**config.mk**
```make
export PLATFORM = asap7
export DESIGN_NAME = matrix_operand_loader_flat
export DESIGN_NICKNAME = d
export VERILOG_FILES = /design/src/rtl/matrix_operand_loader_if.sv /design/src/rtl/matrix_operand_loader.sv /design/src/flat_wrapper.sv
export SDC_FILE = /design/constraint.sdc
export NUM_CORES = 1
export LEC_CHECK = 0
export ABC_AREA = 1
export BUFFER_PORTS_ARGS = -buffer_cell BUFx2_ASAP7_75t_R
export CAP_MARGIN = 20
export CELL_PAD_IN_SITES_DETAIL_PLACEMENT = 0
export CELL_PAD_IN_SITES_GLOBAL_PLACEMENT = 2
export CORE_UTILIZATION = 35
export CORNER = BC
export CTS_CLUSTER_DIAMETER = 50
export DETAILED_ROUTE_END_ITERATION = 10
export HOLD_SLACK_MARGIN = 8.0
export PLACE_DENSITY = 0.82
export SLEW_MARGIN = 40
export SYNTH_ARGS = -nofsm -noshare
export SYNTH_HDL_FRONTEND = slang
export SYNTH_SLANG_ARGS = --single-unit
```
**constraint.sdc**
```tcl
# times in ps, capacitances in fF
create_clock -name clk -period 270 [get_ports clk]
set_clock_uncertainty 20 [all_clocks]
set_input_delay 13.5 -clock clk [delete_from_list [all_inputs] [get_ports clk]]
set_output_delay 13.5 -clock clk [all_outputs]
set_load 0.5 [all_outputs]
```
**src/rtl/matrix_operand_loader_if.sv**
```systemverilog
// Byte-stream input and packed-operand output bundle of the matrix operand loader.
interface matrix_operand_loader_if #(
  parameter int unsigned ELEM_W = 8,
  parameter int unsigned N_ELEM = 4
);
  logic [ELEM_W-1:0]        in_data;
  logic                     in_valid;
  logic                     in_ready;
  logic                     op_in;
  logic                     clear;
  logic [2:0]               load_idx;
  logic [ELEM_W*N_ELEM-1:0] A;
  logic [ELEM_W*N_ELEM-1:0] B;
  logic                     op_out;
  logic                     out_valid;
  logic                     out_ready;

  modport master (
    output in_data, in_valid, op_in, clear, out_ready,
    input  in_ready, load_idx, A, B, op_out, out_valid
  );

  modport slave (
    input  in_data, in_valid, op_in, clear, out_ready,
    output in_ready, load_idx, A, B, op_out, out_valid
  );
endinterface

```
**src/rtl/matrix_operand_loader.sv**
```systemverilog
// Assembles 2x2 matrices A and B from a byte stream and presents them atomically
// with the operation select over a valid/ready handshake.
module matrix_operand_loader #(
  parameter int unsigned ELEM_W = 8,
  parameter int unsigned N_ELEM = 4
) (
  input  logic                    clk,
  input  logic                    rst,
  matrix_operand_loader_if.slave  bus
);
  localparam int unsigned IDX_W  = 3;
  localparam int unsigned SLOT_W = $clog2(N_ELEM);
  localparam int unsigned MAT_W  = ELEM_W * N_ELEM;
  localparam logic [IDX_W-1:0] LAST_IDX = IDX_W'(2 * N_ELEM - 1);

  typedef enum logic [0:0] {LOAD = 1'b0, HOLD = 1'b1} state_t;

  state_t                          state_q, state_d;
  logic [IDX_W-1:0]                idx_q, idx_d;
  logic [N_ELEM-1:0][ELEM_W-1:0]   stage_a_q, stage_b_q, stage_b_c;
  logic [MAT_W-1:0]                a_q, b_q;
  logic                            op_q;
  logic                            in_ready_c, accept_c, done_c, is_b_c;
  logic [SLOT_W-1:0]               slot_c;

  // clear vetoes the accept so neither staging nor the counter move on that edge
  assign in_ready_c = (state_q == LOAD) && !rst;
  assign accept_c   = bus.in_valid && in_ready_c && !bus.clear;
  assign slot_c     = idx_q[SLOT_W-1:0];
  assign is_b_c     = idx_q[SLOT_W];
  assign done_c     = accept_c && (idx_q == LAST_IDX);

  // State and element counter register
  always_ff @(posedge clk) begin
    if (rst) begin
      state_q <= LOAD;
      idx_q   <= '0;
    end else begin
      state_q <= state_d;
      idx_q   <= idx_d;
    end
  end

  // Next-state logic
  always_comb begin
    state_d = state_q;
    idx_d   = idx_q;
    if (bus.clear) begin
      state_d = LOAD;
      idx_d   = '0;
    end else begin
      unique case (state_q)
        LOAD: begin
          if (accept_c) begin
            idx_d = idx_q + IDX_W'(1);
            if (done_c) begin
              state_d = HOLD;
              idx_d   = '0;
            end
          end
        end
        HOLD: begin
          if (bus.out_ready) state_d = LOAD;
        end
        default: begin
          state_d = LOAD;
          idx_d   = '0;
        end
      endcase
    end
  end

  // B staging including the element arriving this cycle, for the completion copy
  always_comb begin
    stage_b_c         = stage_b_q;
    stage_b_c[slot_c] = bus.in_data;
  end

  // Staging and presented-operand registers
  always_ff @(posedge clk) begin
    if (rst) begin
      stage_a_q <= '0;
      stage_b_q <= '0;
      a_q       <= '0;
      b_q       <= '0;
      op_q      <= 1'b0;
    end else begin
      if (accept_c) begin
        if (is_b_c) stage_b_q[slot_c] <= bus.in_data;
        else        stage_a_q[slot_c] <= bus.in_data;
      end
      if (done_c) begin
        a_q  <= stage_a_q;
        b_q  <= stage_b_c;
        op_q <= bus.op_in;
      end
    end
  end

  assign bus.in_ready  = in_ready_c;
  assign bus.out_valid = (state_q == HOLD);
  assign bus.load_idx  = idx_q;
  assign bus.A         = a_q;
  assign bus.B         = b_q;
  assign bus.op_out    = op_q;
endmodule

```
**src/flat_wrapper.sv**
```systemverilog
// flat-port wrapper written by rule: the top's interface ports become plain ports
module matrix_operand_loader_flat 
#(
  parameter int unsigned ELEM_W = 8,
  parameter int unsigned N_ELEM = 4
)
  (clk, rst, bus_in_data, bus_in_valid, bus_op_in, bus_clear, bus_out_ready, bus_in_ready, bus_load_idx, bus_A, bus_B, bus_op_out, bus_out_valid);
  matrix_operand_loader_if #(.ELEM_W(ELEM_W), .N_ELEM(N_ELEM)) bus_i ();
  input  logic clk;
  input  logic rst;
  input wire logic [$bits(bus_i.in_data)-1:0] bus_in_data;
  input wire logic [$bits(bus_i.in_valid)-1:0] bus_in_valid;
  input wire logic [$bits(bus_i.op_in)-1:0] bus_op_in;
  input wire logic [$bits(bus_i.clear)-1:0] bus_clear;
  input wire logic [$bits(bus_i.out_ready)-1:0] bus_out_ready;
  output wire logic [$bits(bus_i.in_ready)-1:0] bus_in_ready;
  output wire logic [$bits(bus_i.load_idx)-1:0] bus_load_idx;
  output wire logic [$bits(bus_i.A)-1:0] bus_A;
  output wire logic [$bits(bus_i.B)-1:0] bus_B;
  output wire logic [$bits(bus_i.op_out)-1:0] bus_op_out;
  output wire logic [$bits(bus_i.out_valid)-1:0] bus_out_valid;
  assign bus_i.in_data = bus_in_data;
  assign bus_i.in_valid = bus_in_valid;
  assign bus_i.op_in = bus_op_in;
  assign bus_i.clear = bus_clear;
  assign bus_i.out_ready = bus_out_ready;
  assign bus_in_ready = bus_i.in_ready;
  assign bus_load_idx = bus_i.load_idx;
  assign bus_A = bus_i.A;
  assign bus_B = bus_i.B;
  assign bus_op_out = bus_i.op_out;
  assign bus_out_valid = bus_i.out_valid;
  matrix_operand_loader #(.ELEM_W(ELEM_W), .N_ELEM(N_ELEM)) u_core (.clk(clk), .rst(rst), .bus(bus_i));
endmodule
```
After elaboration in Yosys (flattened, before gate mapping)
Cells that the tools add are included.
- reduce and logical (&&, ||, !) cells: 11
- bitwise gates (word level): 2
- multiplexer cells: 9
- $lt $le $gt $ge: 2
- equal/unequal tests: 1
- add/subtract/negate cells: 1
- operators with widths (operator ; number):
    $bwmux W32 ; 2
    $demux W8 S2 ; 1
    $mux W8 ; 1
    $reduce_and A2 Y1 ; 3
    $logic_and A1 B1 Y1 ; 5
    $add A3 B1 Y3 const B ; 1
    $eq A3 B3 Y1 const B ; 1
    $lt A2 B3 Y1 const B ; 1
    $mux W1 ; 3
    $mux W3 ; 1
    $ge A2 B1 Y1 const B ; 1
    $logic_not A1 Y1 ; 2
    $not A1 Y1 ; 2
    $pmux W1 S2 ; 1
    $reduce_or A2 Y1 ; 1
- bits of input ports: 14
- word-level logic and storage cells: 39
- register bits: 133
- output and inout bits: 70

Logic depth before layout (Yosys ltp)
- depth in word-level cells: 8
- depth in mapped cells: 8
- mapped depth without buffers: 6

Worst setup path before layout
OpenSTA, ideal clock, no wires.
- path type: reg-to-reg
- start: register u_core.idx_q[2], in the netlist u_core.bus.load_idx[2]
- end: register u_core.a_q[26], in the netlist u_core.bus.A[26]
- slack: 70.5 ps
- period minus slack after synthesis: 199.5 ps
- arrival: 164.2 ps
- cell stages (with the launch flop): 8
- data required time: 234.8 ps
- path buffers: 2
- setup time: 15.2 ps
- cells stage by stage: DFFHQNx1 INVx1 NAND2x1 NOR2x1 BUFx6f BUFx4f AO21x1 NOR2x1
- longest elaborated chain between the ends: 2
- RTL lines (item ; line ; source):
    from (decl) ; matrix_operand_loader.sv:19 ; logic [IDX_W-1:0] idx_q, idx_d;
    from (signal assigned) ; matrix_operand_loader.sv:40 ; idx_q <= idx_d;
    $eq A3 B3 Y1 ; matrix_operand_loader.sv:31 ; assign done_c = accept_c && (idx_q == LAST_IDX);
    $logic_and A1 B1 Y1 ; matrix_operand_loader.sv:31 ;
    to (signal assigned) ; matrix_operand_loader.sv:93 ; a_q <= stage_a_q;
    to (decl) ; matrix_operand_loader.sv:21 ; logic [MAT_W-1:0] a_q, b_q;
No other way between the ends.
A chain may end at the register's enable or synchronous reset.

Worst setup path after layout
- start: input rst
- end: register u_core.b_q[28], in the netlist u_core.bus.B[28]
- longest elaborated chain between the ends: 5
- RTL lines (item ; line ; source):
    from (decl) ; flat_wrapper.sv:10 ; input logic rst;
    $logic_not A1 Y1 ; matrix_operand_loader.sv:27 ; assign in_ready_c = (state_q == LOAD) && !rst;
    $logic_and A1 B1 Y1 ; matrix_operand_loader.sv:27 ;
    $logic_and A1 B1 Y1 (2 in series) ; matrix_operand_loader.sv:28 ; assign accept_c = bus.in_valid && in_ready_c && !bus.clear;
    $logic_and A1 B1 Y1 ; matrix_operand_loader.sv:31 ;
    to (signal assigned) ; matrix_operand_loader.sv:94 ; b_q <= stage_b_c;
    to (decl) ; matrix_operand_loader.sv:21 ;
Several ways; a longest one is shown, not always the timed one.

==> out/summary.md <==
The routed wire length was 1.79 mm; the die span in y was 18.1 um. The run gives 68.5 nW as the leakage power of the design. The data arrival at the endpoint of the critical path came out at 290 ps.

Subtracting the final worst setup slack from the clock period gives 262 ps. 0 antenna diodes ended up in the layout. TritonCTS built the clock tree. Routability-driven placement finished with a final weighted congestion of 0.514.

The critical path goes through BUFx2, BUFx2, BUFx2, BUFx3, BUFx2, NOR2x2, BUFx2, NAND2x2, NOR2x2, INVx1, BUFx6f, OAI21x1, BUFx2, NOR2x1, BUFx2. Share of final-layout standard cells stronger than drive strength 1: 25.3%. The tools report the worst slew slack as a fraction of its limit as 39.5%. The starting DRC count in detailed routing is 82, and the total number of placement rows is 59.

The tools report the launch instance of the worst register-to-register path as u_core.bus.out_valid. Setup repair after global routing left no endpoint under its margin. Fraction of the yosys area taken by sequential cells: 39.9%. The startpoint identified for the worst hold timing path is bus_clear. The final-report hold violation count was 0. From synthesis to final layout, the design area changed by 19.2%. The slew of the pin with the lowest slew margin was 194 ps; the required time at the endpoint of the critical path was 298 ps.

The clock passes through at most 2 buffers. The detailed router placed 6077 vias in this run. Together, buffers and inverters on the worst path number 10.

The gate count after technology mapping came out at 729. The synthesized netlist occupies a cell area of 91.3 um^2. The count of nets left with antenna violations once routing finished came out at 0. The synthesized design contains 125 register bits.

Count of distinct cell types in the synthesized netlist: 19. The biggest fanout along the worst timing path is 21. The run gives 84 as the total I/O pin count. The first TritonRoute pass finished after 3 iterations.

The worst setup path is captured at a flip-flop. The cell class contributing the biggest share of worst-path delay was buffers and inverters. The worst voltage drop across the vdd grid was 4.66 mV; the worst slack after detailed placement was 43.3 ps.

Global routing used 6.88% of the available tracks. The tools report the final number of max-transition violations as 0. The first element of the critical path is rst. In this design, the stage delay of the slowest critical-path cell is 44 ps.

The flow ran to the end, and the final reports show no timing, DRC or antenna violations. Counting every sink on the clock net gives 125. The number of clock buffers added by TritonCTS is 17.

The first global-routing pass estimated 2.86 mm of wire. The worst setup path is of the in -> reg kind. The H-tree was split into 4 levels.

For the pin count of the biggest net entering global routing, the log shows 50. Power spread over the standard cell area amounts to 15000 nW/um^2. The number of global-route vias before repair was 5802. The root buffer selected by CTS was BUFx4_ASAP7_75t_R. After global routing the overflow that remains totals 0.

In this run the worst hold path is classified as in -> reg. The count of unresolved DRC violations after routing was 0; the max-capacitance violation count was 0. By instance count, the cell type seen most on the critical path is BUFx2_ASAP7_75t_R. Number of nets in the synthesized netlist: 743.

The die covers 329 um^2. The count of yosys warnings during synthesis was 1. After legalization and detailed placement, the total HPWL measured 1.14 mm. The final layout contains 881 nets. Dividing the final minimum period by the clock period gives 97.1%. The count of buffers from port buffering is 83, and the average via count per standard cell is 6.10. Synthesized area per cell: 0.125 um^2. For this configuration, the core starts out at a cell density of 35.6%. Setup violations remaining at the end of the flow were counted as 0. The setup TNS after final layout was 0 ps. The clock input transition at the sequential cells of the worst setup and hold paths was 11 ps. The startpoint kind of the worst setup timing path was a primary input. The number of post-CTS setup repair buffers is 0. After detailed routing, the average wire length per cell comes to 1.80 um. The upper clock frequency limit came out at 3.81 GHz. The die width works out to 18.1 um. The later-pin clock latency in the skew report is 62 ps. The slowest cell on the critical path was BUFx2_ASAP7_75t_R. The area of the core was 256 um^2.

Least setup slack across all paths after layout: 7.86 ps.
-- area by class of cell --
class | count | area, um^2
fill | 1389 | 148
multi-input combinational | 437 | 45.3
sequential | 125 | 36.5
timing repair buffer | 176 | 13.3
clock buffer | 29 | 5.26
inverter | 110 | 4.90
tap | 118 | 3.44
clock inverter | 2 | 0.146
-- cell families (layout without fill, tap and decap cells) --
group,count (synthesis),count (layout),share of synthesized area (%)
simple gates,230,230,25.0
compound gates,207,207,24.5
buf+inv,167,317,10.5
flops,125,125,39.9
-- layer usage --
layer	vias up	GRT usage [%]	wire, um
M1	2547	-	-
M2	3256	15.4	739
M3	209	13.8	879
M4	65	2.63	124
M5	0	1.80	47
M6	0	0	0
M7	-	0	0
-- final timing paths --
check | depth (start not counted) | end | slack, ps
max | 15 | u_core.bus.B[28] | 8
min | 8 | u_core.bus.load_idx[2] | 12
max reg2reg | 9 | u_core.bus.B[28] | 25
min reg2reg | 2 | u_core.bus.A[28] | 23
-- metrics by stage --
stage | hold WS [ps] | total power, mW | utilization, % | cell area [um^2] | instances
after floorplan | -1.29 | 0.814 | - | 91.3 | 729
after global routing | 11.0 | 1.68 | 42.5 | 109 | 997
after global placement | 12.6 | 0.825 | 38.2 | 97.9 | 891
after detailed placement | 13.0 | 0.825 | 38.2 | 97.9 | 891
after CTS | 9.29 | 1.65 | 42.5 | 109 | 997
final | 11.8 | 1.64 | 42.5 | 109 | 997
-- where the power goes --
group          switching, mW  internal [mW]  total (mW)
combinational         0.0774         0.0389       0.116
clock                  0.286          0.530       0.816
sequential           0.00214          0.703       0.705
total                  0.365           1.27        1.64
-- flip-flops by register name, indices dropped and copies added, names as in the netlist --
name / count
u_core.stage_a_q: 32
u_core.bus.load_idx: 3
u_core.bus.A: 32
u_core.bus.out_valid: 1
u_core.bus.op_out: 1
u_core.bus.B: 32
u_core.stage_b_q: 24
-- what timing repair did --
action | in CTS | in global routing
gates resized for setup | 0 | 0
hold endpoints to repair | 104 | 0
endpoints found under the setup margin | 0 | 0
hold buffers | 75 | 0
-- worst reg2reg max path, stage delays in order (launching register included) --
cell and delay, ps:
DFFHQNx1_ASAP7_75t_R 48, AND2x2_ASAP7_75t_R 30, NAND2x2_ASAP7_75t_R 17, NOR2x2_ASAP7_75t_R 14, INVx1_ASAP7_75t_R 29, BUFx6f_ASAP7_75t_R 25, OAI21x1_ASAP7_75t_R 18, BUFx2_ASAP7_75t_R 16
NOR2x1_ASAP7_75t_R 6, BUFx2_ASAP7_75t_R 13
-- Yosys cell counts (all sizes together) --
library cell	instances	area [um^2]
DFFHQN	125	36.5
AND2	3	0.262
INV	110	4.90
OAI21	64	7.46
OA21	2	0.204
NOR3	2	0.321
AO21	59	5.16
NOR2	88	7.87
AOI21	82	9.56
BUF	57	4.69
NAND2	105	9.24
NAND3	32	5.13
-- cell usage in the layout, fill, tap and decap left out, types with 5 or more instances in the layout --
cell type	n
INVx1_ASAP7_75t_R	105
NOR2x1_ASAP7_75t_R	84
AOI21x1_ASAP7_75t_R	82
BUFx4f_ASAP7_75t_R	5
DFFHQNx1_ASAP7_75t_R	125
BUFx3_ASAP7_75t_R	15
NAND3x1_ASAP7_75t_R	32
AO21x1_ASAP7_75t_R	59
BUFx10_ASAP7_75t_R	16
OAI21x1_ASAP7_75t_R	64
NAND2x1_ASAP7_75t_R	104
BUFx2_ASAP7_75t_R	159
BUFx12_ASAP7_75t_R	5
No activity file was read; power rests on OpenSTA's default activity.
